--- src/rtl/hex_keypad_entry.sv ---
// hex_keypad_entry
//   Scans a 4x4 hex keypad (Pmod KYPD) and shifts each debounced keypress into a
//   32-bit value for the seven-segment display path. Newest digit lands in data[3:0].
// Ports
//   clk        system clock, all logic on posedge
//   rst        synchronous active-high reset
//   clr        synchronous clear of data
//   row[3:0]   keypad rows, active-low, asynchronous
//   col[3:0]   keypad column drive, active-low, one-hot-low
//   data[31:0] accumulated digits
//   key_code   most recently accepted key
//   key_valid  1-cycle pulse per accepted key
//   pressed    high while an accepted key is still held
//
// state      | meaning
// IDLE       | no key, waiting for a single-key scan
// PRESS_DB   | candidate key seen, counting stable scans
// HELD       | key accepted, waiting for release
// RELEASE_DB | no key seen, counting stable empty scans
module hex_keypad_entry #(
   parameter int SCAN_CYCLES    = 8192,
   parameter int DEBOUNCE_SCANS = 4
) (
   input  logic        clk,
   input  logic        rst,
   input  logic        clr,
   input  logic [3:0]  row,
   output logic [3:0]  col,
   output logic [31:0] data,
   output logic [3:0]  key_code,
   output logic        key_valid,
   output logic        pressed
);

   localparam int CW  = (SCAN_CYCLES > 1) ? $clog2(SCAN_CYCLES) : 1;
   localparam int DBW = (DEBOUNCE_SCANS > 0) ? $clog2(DEBOUNCE_SCANS + 1) : 1;
   localparam logic [CW-1:0]  CNT_LAST = CW'(SCAN_CYCLES - 1);
   localparam logic [DBW-1:0] DB_LAST  = DBW'(DEBOUNCE_SCANS - 1);

   typedef enum logic [1:0] {IDLE, PRESS_DB, HELD, RELEASE_DB} state_t;

   state_t         state;
   logic [CW-1:0]  cnt;
   logic [1:0]     col_idx;
   logic [3:0]     row_s1, row_s2;
   logic           acc_one, acc_many;
   logic [3:0]     acc_code;
   logic [3:0]     cand;
   logic [DBW-1:0] db_cnt;

   function automatic logic [3:0] key_map(input logic [1:0] r, input logic [1:0] c);
      case ({r, c})
         4'h0: key_map = 4'h1;  4'h1: key_map = 4'h2;  4'h2: key_map = 4'h3;  4'h3: key_map = 4'hA;
         4'h4: key_map = 4'h4;  4'h5: key_map = 4'h5;  4'h6: key_map = 4'h6;  4'h7: key_map = 4'hB;
         4'h8: key_map = 4'h7;  4'h9: key_map = 4'h8;  4'hA: key_map = 4'h9;  4'hB: key_map = 4'hC;
         4'hC: key_map = 4'h0;  4'hD: key_map = 4'hF;  4'hE: key_map = 4'hE;  default: key_map = 4'hD;
      endcase
   endfunction

   logic [3:0] zeros;
   logic       col_one, col_many;
   logic [1:0] row_idx;
   logic       sample, end_scan;
   logic       sum_one, sum_many;
   logic [3:0] sum_code;
   logic       accept;

   always_comb begin
      zeros    = ~row_s2;
      col_one  = (zeros != 4'h0) && ((zeros & (zeros - 4'd1)) == 4'h0);
      col_many = (zeros != 4'h0) && !col_one;
      row_idx  = 2'd0;
      if (zeros[3]) row_idx = 2'd3;
      if (zeros[2]) row_idx = 2'd2;
      if (zeros[1]) row_idx = 2'd1;
      if (zeros[0]) row_idx = 2'd0;
      // A key in this column plus one from an earlier column also counts as multi-key.
      sum_many = acc_many | col_many | (acc_one & col_one);
      sum_one  = !sum_many && (acc_one || col_one);
      sum_code = col_one ? key_map(row_idx, col_idx) : acc_code;
      sample   = (cnt == CNT_LAST);
      end_scan = sample && (col_idx == 2'd3);
      accept   = end_scan && sum_one &&
                 (((state == IDLE) && (DEBOUNCE_SCANS == 1)) ||
                  ((state == PRESS_DB) && (sum_code == cand) && (db_cnt == DB_LAST)));
   end

   assign col = ~(4'b0001 << col_idx);

   always_ff @(posedge clk) begin
      if (rst) begin
         state     <= IDLE;
         cnt       <= '0;
         col_idx   <= 2'd0;
         row_s1    <= 4'hF;
         row_s2    <= 4'hF;
         acc_one   <= 1'b0;
         acc_many  <= 1'b0;
         acc_code  <= 4'h0;
         cand      <= 4'h0;
         db_cnt    <= '0;
         data      <= 32'h0;
         key_code  <= 4'h0;
         key_valid <= 1'b0;
         pressed   <= 1'b0;
      end else begin
         key_valid <= 1'b0;
         row_s1    <= row;
         row_s2    <= row_s1;

         if (sample) begin
            cnt     <= '0;
            col_idx <= col_idx + 2'd1;
            if (end_scan) begin
               acc_one  <= 1'b0;
               acc_many <= 1'b0;
               acc_code <= 4'h0;
            end else begin
               acc_one  <= sum_one;
               acc_many <= sum_many;
               acc_code <= sum_code;
            end
         end else begin
            cnt <= cnt + 1'b1;
         end

         if (accept) begin
            key_valid <= 1'b1;
            key_code  <= sum_code;
            data      <= {(clr ? 28'h0 : data[27:0]), sum_code};
         end else if (clr) begin
            data <= 32'h0;
         end

         if (end_scan) begin
            case (state)
               IDLE: begin
                  if (sum_one) begin
                     cand <= sum_code;
                     if (DEBOUNCE_SCANS == 1) begin
                        state   <= HELD;
                        pressed <= 1'b1;
                        db_cnt  <= '0;
                     end else begin
                        state  <= PRESS_DB;
                        db_cnt <= DBW'(1);
                     end
                  end
               end
               PRESS_DB: begin
                  if (sum_one && (sum_code == cand)) begin
                     if (db_cnt == DB_LAST) begin
                        state   <= HELD;
                        pressed <= 1'b1;
                        db_cnt  <= '0;
                     end else begin
                        db_cnt <= db_cnt + 1'b1;
                     end
                  end else begin
                     state  <= IDLE;
                     db_cnt <= '0;
                  end
               end
               HELD: begin
                  if (!sum_one) begin
                     state  <= RELEASE_DB;
                     db_cnt <= DBW'(1);
                  end
               end
               default: begin
                  if (!sum_one) begin
                     if (db_cnt >= DB_LAST) begin
                        state   <= IDLE;
                        pressed <= 1'b0;
                        db_cnt  <= '0;
                     end else begin
                        db_cnt <= db_cnt + 1'b1;
                     end
                  end else begin
                     state  <= HELD;
                     db_cnt <= '0;
                  end
               end
            endcase
         end
      end
   end

endmodule

--- config.mk ---
export PLATFORM = asap7
export DESIGN_NAME = hex_keypad_entry
export DESIGN_NICKNAME = d
export VERILOG_FILES = /design/src/rtl/hex_keypad_entry.sv
export SDC_FILE = /design/constraint.sdc
export NUM_CORES = 1
export LEC_CHECK = 0
export BUFFER_PORTS_ARGS = -buffer_cell BUFx2_ASAP7_75t_R
export CORE_ASPECT_RATIO = 1.5
export CORE_MARGIN = 1.5
export CORE_UTILIZATION = 64
export CORNER = TC
export DETAILED_ROUTE_END_ITERATION = 10
export PLACE_DENSITY = 0.95
export SYNTH_ARGS = -nofsm -noshare
export SYNTH_HDL_FRONTEND = slang
export SYNTH_SLANG_ARGS = --single-unit
--- constraint.sdc ---
# times in ps, capacitances in fF
create_clock -name clk -period 945 [get_ports clk]
set_clock_uncertainty 20 [all_clocks]
set_input_delay 189 -clock clk [delete_from_list [all_inputs] [get_ports clk]]
set_output_delay 189 -clock clk [all_outputs]
set_load 2 [all_outputs]
; ---- After elaboration in Yosys (flattened, before gate mapping)
; Memory sizes are Yosys's and may differ from the RTL's.
; Cells that the tools add are included.
[totals]
regBits = 76
rom_bits = 64
input_bits = 7
output_inout_bits = 42
word_cells = 95
mem_count = 1
[memory_table]
columns = memory, words, width, rd, rd_clocked_by_memory_dff, write_ports, line
row1 = (name not given), 16, 4, 1, 0, 0, 52  ; case ({r, c})
[classes]
add_sub_neg = 4
order_cmp = 1
n_eq_ne = 12
shift = 1
muxes = 31
n_bitwise = 7
reduce_logical = 24
[op_table]
columns = cell, n
row1 = two-way mux 32 bit, 2
row2 = two-way mux 28 bit, 1
row3 = two-way mux 2 bit, 10
row4 = two-way mux 3 bit, 6
row5 = "adder 13 x 1 -> 13 bit, second input constant", 1
row6 = "== test 13 bit, second input constant", 1
row7 = logical AND 1 bit, 9
row8 = case mux 3 bit (3 select lines), 1
row9 = two-way mux 4 bit, 2
row10 = NOT 4 bit, 2
row11 = nonzero test 4 bit, 2
row12 = two-way mux 1 bit, 7
row13 = "inequality test 2 x 1 -> 1 bit, second input constant", 3
row14 = case mux 2 bit (3 select lines), 1
row15 = AND reduction 3 bit, 2
row16 = AND reduction 6 bit, 1
row17 = AND reduction 5 bit, 1
row18 = bitwise AND 4 bit, 1
row19 = "== test 2 bit, second input constant", 2
row20 = == test 4 bit, 1
row21 = zero test 4 bit, 1
row22 = "inequality test 2 bit, second input constant", 2
row23 = nonzero test 2 bit, 2
row24 = OR reduction 2 bit, 2
row25 = other kinds (15), 17

; ---- Longest topological paths before layout
; Gate-level depths: netlist of the first run.
[logic_depth]
depth_word = 14
mapped_depth = 12
mapped_depth_nobuf = 9

; ---- Worst setup path after synthesis of the first run
; Ideal clock, no wire load.
[synth_path]
path_type = register -> register
start = register cnt[0]
end = register state[1]
setup_ps = 21.4
arrival_time_ps = 395.6
t_required_ps = 903.6
path_slack_ps = 508.0
path_stages_with_launch = 10
path_buffers = 1
synth_period_minus_slack_ps = 437.0
cell_sequence = DFFHQNx1 -> OR5x1 -> OR5x1 -> OR4x1 -> OR2x2 -> BUFx3 -> AO21x1 -> AO21x1 -> OR4x1 -> AOI21x1
[synth_via]
elab_chain_cells = 3
[synth_lines]
columns = item, line
row1 = from (decl), 43  ; logic [CW-1:0] cnt;
row2 = from (signal assigned), 124  ; cnt <= cnt + 1'b1;
row3 = == test 13 bit, 81  ; sample = (cnt == CNT_LAST);
row4 = logical AND 1 bit, 82  ; end_scan = sample && (col_idx == 2'd3);
row5 = AND reduction 5 bit (no source line), n/a
row6 = to (signal assigned), 92  ; state <= IDLE;
row7 = to (signal assigned), 141  ; state <= HELD;
row8 = to (signal assigned), 145  ; state <= PRESS_DB;
row9 = to (decl), 42  ; state_t state;
; Every way passes these cells.
; A chain may end at the register's enable or synchronous reset.

; ---- Worst setup path after layout of the first run
[layout_path]
start = register row_s2[2]
end = register data[28]
[layout_via]
elab_chain_cells = 14
elab_cells_between_ends = 26
cone_classes = 1 x add/sub / 1 x eq/ne / 5 x mux / 5 x bitwise / 13 x reduce/logical / 1 x memory
[layout_lines]
columns = item, line
row1 = from (decl), 45  ; logic [3:0] row_s1, row_s2;
row2 = from (signal assigned), 109  ; row_s2 <= row_s1;
row3 = NOT 4 bit (*), 69  ; zeros = ~row_s2;
row4 = subtractor 4 x 1 -> 4 bit, 70  ; col_one = (zeros != 4'h0) && ((zeros & (zeros - 4'd1)) == 4'h0);
row5 = bitwise AND 4 bit, 70
row6 = zero test 4 bit, 70
row7 = logical AND 1 bit, 70
row8 = zero test 1 bit, 71  ; col_many = (zeros != 4'h0) && !col_one;
row9 = logical AND 1 bit, 71
row10 = bitwise OR 1 bit (2 in series), 78  ; sum_many = acc_many | col_many | (acc_one & col_one);
row11 = zero test 1 bit, 79  ; sum_one = !sum_many && (acc_one || col_one);
row12 = logical AND 1 bit, 79
row13 = logical AND 1 bit, 83  ; accept = end_scan && sum_one &&
row14 = logical AND 1 bit (*), 83
row15 = two-way mux 32 bit or nonzero test 2 bit (tied branches), n/a
row16 = to (signal assigned), 130  ; data <= {(clr ? 28'h0 : data[27:0]), sum_code};
row17 = to (decl), 29  ; output logic [31:0] data,
; Mark *: on every way between the ends. The rest lies on a longest branch, timed or not.

==> results of run 1 <==
==> where the power goes <==
| part | internal (uW) | leakage [uW] | switching (uW) | total [uW] |
|---|---|---|---|---|
| sequential | 95.3 | 0.0167 | 1.43 | 96.7 |
| combinational | 4.65 | 0.0427 | 6.44 | 11.1 |
| clock | 26.0 | 0.00187 | 32.5 | 58.5 |
==> logic make-up (layout without fill, tap and decap cells) <==
logic type,after synthesis,count (layout),share of synthesized area [%]
simple gates,196,196,30.43
compound gates,98,98,19.86
buf+inv,93,126,8.921
flops,76,76,37.88
xor+xnor,9,9,2.467
fa+ha+maj,2,2,0.4485
==> state kept, by name, indices dropped and copies added, names as in the netlist <==
register / cells
acc_code: 4
acc_many: 1
acc_one: 1
cand: 4
cnt: 13
col_idx: 2
data: 32
db_cnt: 3
key_code: 4
key_valid: 1
pressed: 1
row_s1: 4
row_s2: 4
state: 2
==> routing by layer <==
metal  global-route usage (%)  share of wire (%)  vias up
M5                      3.302                5.0        0
M1                          -                  -     1661
M6                          0                  0        0
M4                      2.875                8.8       63
M2                      17.16                 32     2206
M3                      19.54                 54      296
M7                          0                  0        -
==> path summary, 6_finish.rpt <==
| kind | from | to | slack [ps] | depth (start not counted) |
|---|---|---|---|---|
| max | row_s2[2]$_SDFF_PP1_ | data[28]$_SDFFE_PP0P_ | 359 | 9 |
| min | row_s1[0]$_SDFF_PP1_ | row_s2[0]$_SDFF_PP1_ | 26 | 1 |
| max reg2reg | row_s2[2]$_SDFF_PP1_ | data[28]$_SDFFE_PP0P_ | 359 | 9 |
| min reg2reg | row_s1[0]$_SDFF_PP1_ | row_s2[0]$_SDFF_PP1_ | 26 | 1 |
==> stage by stage <==
step / setup WS (ps) / utilization, % / power, uW
detailed placement: 384.1 / 70.40 / 111.7
CTS: 374.9 / 72.17 / 166.4
global route: 338.7 / 72.17 / 170.1
global placement: 392.6 / 70.40 / 111.5
floorplan: 508.0 / - / 110.9
finish: 358.9 / 72.17 / 166.3
==> synth_stat cells, types with 4 or more instances <==
library cell | n | share of area, %
AND2x2 | 17 | 2.5
AND3x1 | 17 | 2.5
AND4x1 | 5 | 0.87
AO21x1 | 20 | 3.0
BUFx2 | 23 | 2.9
BUFx3 | 6 | 0.90
DFFHQNx1 | 76 | 38
INVx1 | 61 | 4.6
NAND2x1 | 31 | 4.6
NOR2x1 | 17 | 2.5
OA211x2 | 9 | 1.8
OA21x2 | 13 | 2.3
OAI21x1 | 40 | 8.0
OR2x2 | 13 | 1.9
OR3x1 | 76 | 11
OR4x1 | 11 | 1.9
OR5x1 | 4 | 0.80
XNOR2x2 | 4 | 1.1
XOR2x2 | 5 | 1.4
==> cell type report <==
| class | instances | area, sq um |
|---|---|---|
| clock inverters | 3 | 0.2479 |
| clock buffers | 12 | 1.312 |
| well taps | 84 | 2.449 |
| repair buffers | 50 | 3.674 |
| fillers | 397 | 24.54 |
| flip-flops and latches | 76 | 22.16 |
| inverters | 61 | 2.668 |
| multi-input cells | 305 | 31.13 |
==> placed cells by master (no fill, tap or decap), types with 17 or more instances in the layout <==
master / count
OR3x1: 76
DFFHQNx1: 76
INVx1: 61
BUFx2: 49
OAI21x1: 40
NAND2x1: 31
AO21x1: 20
NOR2x1: 17
AND2x2: 17
AND3x1: 17
==> worst max-delay path, cell delays in order, from the launching register on <==
cell	delay, ps
DFFHQNx1	111
NOR3x1	54
AND2x2	37
OR5x1	49
NAND3x1	21
AO221x1	34
OR4x1	21
BUFx3	50
NOR2x2	105
OAI21x1	38
==> impl_metrics.env, run 1 <==
export IMPL_ioPinCount=49
export IMPL_synth_main_ff_cell="DFFHQNx1"
export IMPL_cellPowerDensity_nw_per_um2=2613
export IMPL_root_buffer="BUFx4"
export IMPL_startpoint_type="flip-flop"
export IMPL_drc=0
export IMPL_dr_wl_m3_microns=602
export IMPL_antenna_cells=0
export IMPL_design_area_sq_um=63.64
export IMPL_clk_latency_ps=63
export IMPL_synth_seq_area_share_pct=37.88
export IMPL_worstHoldPathType="reg2reg"
export IMPL_yosysWarningCount=1
export IMPL_die_h_microns=14.71
export IMPL_setup_tns_ps=0
export IMPL_cts_sinks=76
export IMPL_grt_pass1_wl_microns=1830
export IMPL_cts_buffers=9
export IMPL_postPlaceCellArea_sq_um=62.08
export IMPL_wirelength_microns=1114
export IMPL_dr_total_vias=4226
export IMPL_area_growth_pct=8.771
export IMPL_drt_initial_drc_count=67
export IMPL_dr_pass1_iters=4
export IMPL_die_w_microns=10.81
export IMPL_syn_nets=481
export IMPL_fin_crit_ps=586.1
export IMPL_setup_viol=0
export IMPL_synth_distinct_cells=34
export IMPL_crit_required_ps=971
export IMPL_nets=510
export IMPL_syn_avg_cell_area_sq_um=0.1234
export IMPL_tightest_slew_ps=229.0
export IMPL_wl_m2_microns=357
export IMPL_grt_max_degree=55
export IMPL_grt_pass1_vias=4056
export IMPL_avgViaCountPerCell=7.151
export IMPL_instances_no_fill=591
export IMPL_wl_per_cell_microns=1.885
export IMPL_slew_violations=0
export IMPL_crit_type="reg2reg"
export IMPL_fp_row_count=42
export IMPL_antenna_left=0
export IMPL_worst_path_max_fanout=37
export IMPL_htree_levels=3
export IMPL_cts_tree="built"
export IMPL_endpoint_kind="flip-flop"
export IMPL_drive_gt1_share_pct=26.23
export IMPL_grtUsageTotal_pct=8.880
export IMPL_clkTransAtPathRegs_ps=24
export IMPL_async_flop_share_pct=0
export IMPL_ys_ff_latch=76
export IMPL_core_sq_um=88.18
export IMPL_netlist_area_sq_um=58.51
export IMPL_dp_cells=576
export IMPL_crit_arrival_ps=612
export IMPL_cts_setup_buffers=0
export IMPL_port_buffer_count=48
export IMPL_wl_m4_microns=98
export IMPL_power_leakage_uw=0.06126
export IMPL_period_share_pct=62.02
export IMPL_hold_ws_ps=25.89
export IMPL_hold_viol=0
export IMPL_max_cap_viol_count=0
export IMPL_relSlewSlack_pct=28.45
export IMPL_cts_hold_buf=0
export IMPL_die_area_sq_um=158.9
export IMPL_clock_path_buffers=2
export IMPL_outcome="finished, final reports clean"
export IMPL_rsz0062_at_grt="false"
export IMPL_ir_worst_vdd_mv=0.9626
export IMPL_start_util_pct=66.35
export IMPL_syn_inst=474
export IMPL_ctsResizeCount=0
export IMPL_grt_ovfl_total=0
export IMPL_place_detailed_hpwl_microns=797.8
export IMPL_gp_congestion=0.6069
export IMPL_fmax_ghz=1.706
(Power assumes the default switching activity.)
==> inputs of run 2 (changes only) <==
Settings changed: CORE_UTILIZATION 64 to 53, PLACE_DENSITY 0.95 to 0.89.
Clock period 945 ps to 470 ps, I/O delays scaled along.
==> run 2 against run 1 <==
Effect of this change: sequential cell count unchanged; die area up 16%; cell area increased by 5.5%; non-clock buffer count up 25; worst hold slack got worse by 4.1 ps; final cell count rose by 5.9%; sequential share of layout area is 1.8 points lower; first-iteration DRC count grew to 2.7 times the previous value; critical endpoint is now key_code[2]$_SDFFE_PP0P_.
==> impl_metrics.env, run 2 (synthesis gave the netlist of run 1 again) <==
export IMPL_worst_path_max_fanout=14
export IMPL_wl_per_cell_microns=1.861
export IMPL_ioPinCount=49
export IMPL_nets=535
export IMPL_drive_gt1_share_pct=30.08
export IMPL_largest_register_ffs=32
export IMPL_cp_cell_sequence="NOR3x1, AND2x2, OR5x1, AO21x1, AO221x1, OR4x1, BUFx4f, OR4x1, OAI21x1"
export IMPL_power_leakage_uw=0.06764
export IMPL_place_detailed_hpwl_microns=858
export IMPL_comb_power_share_pct=6.9
export IMPL_worstHoldPathType="reg2reg"
export IMPL_avgViaCountPerCell=6.893
export IMPL_period_share_pct=98.40
export IMPL_cellPowerDensity_nw_per_um2=5778
export IMPL_grtUsageTotal_pct=7.884
export IMPL_largest_registers="data (32), cnt (13)"
export IMPL_die_h_microns=15.87
export IMPL_drc=0
export IMPL_p_sw_uw=82.87
export IMPL_die_w_microns=11.58
export IMPL_start_util_pct=54.04
export IMPL_root_buffer="BUFx4"
export IMPL_grt_pass1_vias=4110
export IMPL_cts_sinks=76
export IMPL_hold_viol=0
export IMPL_clock_path_buffers=2
export IMPL_drt_initial_drc_count=183
export IMPL_final_common_cell="OR3x1"
export IMPL_crit_arrival_ps=492
export IMPL_die_area_sq_um=183.7
export IMPL_fin_crit_ps=462.5
export IMPL_critical_path_max_stage_delay_ps=82
export IMPL_grt_max_degree=54
export IMPL_dr_pass1_iters=4
export IMPL_htree_levels=3
export IMPL_top_register="data"
export IMPL_worst_path_buf_inv=1
export IMPL_grt_ovfl_total=0
export IMPL_cts_buffers=9
export IMPL_crit_family="simple AND/OR/NAND/NOR gates"
export IMPL_setup_tns_ps=0
export IMPL_swShare_pct=21.35
export IMPL_tightest_slew_ps=214.5
export IMPL_wirelength_microns=1165
export IMPL_slew_violations=0
export IMPL_antenna_cells=0
export IMPL_p_clk_share_pct=43.3
export IMPL_worst_path_most_repeated_cell="OR4x1"
export IMPL_setup_viol=0
export IMPL_crit_slowest_cell="DFFHQNx1"
export IMPL_dpl_worst_slack_ps=1.405
export IMPL_clkTransAtPathRegs_ps=23
export IMPL_gp_congestion=0.6050
export IMPL_grt_pass1_wl_microns=1919
export IMPL_clk_latency_ps=63
export IMPL_dr_total_vias=4315
export IMPL_area_sequential_sq_um=22.19
export IMPL_outcome="finished, final reports clean"
export IMPL_antenna_left=0
export IMPL_multiInputGateArea_sq_um=31.13
export IMPL_crit_required_ps=500
export IMPL_area_growth_pct=14.80
export IMPL_cts_hold_buf=0
export IMPL_layout_common_cells="OR3x1 (76), DFFHQNx1 (74), INVx1 (61), BUFx2 (48), OAI21x1 (40)"
export IMPL_fmax_ghz=2.162
export IMPL_endpoint_kind="flip-flop"
export IMPL_ir_worst_vdd_mv=1.824
export IMPL_port_buffer_count=48
export IMPL_fillCellCount=493
export IMPL_fp_row_count=47
export IMPL_setup_slack_ps=7.525
export IMPL_core_sq_um=108.3
export IMPL_crit_type="reg2reg"
export IMPL_seq_power_share_pct=49.8
export IMPL_relSlewSlack_pct=32.97
export IMPL_cts_tree="built"
export IMPL_startpoint_type="flip-flop"
export IMPL_max_cap_viol_count=0
export IMPL_rsz0062_at_grt="false"
export IMPL_intPower_uw=305.2
run 2: cell types whose count changed in the layout (fill, tap and decap cells not counted), sizes merged:
cell	change
BUF	+28
INV	-3
run 2: worst register-to-register path, delay by kind of cell (launching register included):
| family | cells | stage delay (ps) |
|---|---|---|
| compound gates | 3 | 74 |
| buf+inv | 1 | 39 |
| flops | 1 | 82 |
| simple gates | 5 | 236 |
run 2: through the flow:
| step | area [sq um] | power, uW | std cells | utilization (%) | hold WS [ps] |
|---|---|---|---|---|---|
| CTS | 67.11 | 388.3 | 626 | 61.98 | 23.75 |
| global placement | 64.68 | 227.0 | 611 | 59.74 | 25.98 |
| global route | 67.17 | 394.9 | 626 | 62.04 | 23.02 |
| detailed placement | 64.68 | 227.6 | 611 | 59.74 | 26.16 |
| floorplan | 58.51 | 222.9 | 474 | - | 25.68 |
| finish | 67.17 | 388.1 | 626 | 62.04 | 21.84 |
run 2: power by group through the flow:
stage | sequential, uW | combinational, uW | clock (uW)
final | 193 | 26.8 | 168
after global routing | 193 | 27.8 | 174
after CTS | 193 | 26.6 | 169
after detailed placement | 201 | 26.4 | 0
after global placement | 201 | 25.9 | 0
after floorplan | 201 | 22.1 | 0
run 2: per-layer routing:
layer	wire length, microns	part of all wire (%)	vias to the layer above	track usage (%)
M1	-	-	1711	-
M2	378	32	2278	15.09
M3	637	55	285	17.70
M4	108	9.3	41	2.825
M5	40	3.4	0	2.417
M6	0	0	0	0
M7	0	0	-	0
run 2: worst paths after layout:
kind | end | slack [ps] | cells after the start | startpoint
max reg2reg | key_code[2]$_SDFFE_PP0P_ | 8 | 9 | row_s2[1]$_SDFF_PP1_
min reg2reg | row_s2[2]$_SDFF_PP1_ | 22 | 1 | row_s1[2]$_SDFF_PP1_
max | key_code[2]$_SDFFE_PP0P_ | 8 | 9 | row_s2[1]$_SDFF_PP1_
min | row_s2[2]$_SDFF_PP1_ | 22 | 1 | row_s1[2]$_SDFF_PP1_
run 2: timing repair:
action / CTS / global route
hold endpoints to repair: 0 / 0
setup endpoints to repair: 0 / 25
gates resized for setup: 0 / 3
setup buffers: 0 / 0
run 2: layout make-up:
cell class | count | share of cell area [%]
clock buffer | 15 | 3.625
inverter | 61 | 3.972
multi-input combinational | 305 | 46.34
sequential | 76 | 33.04
tap | 94 | 4.081
timing repair buffer | 75 | 8.943
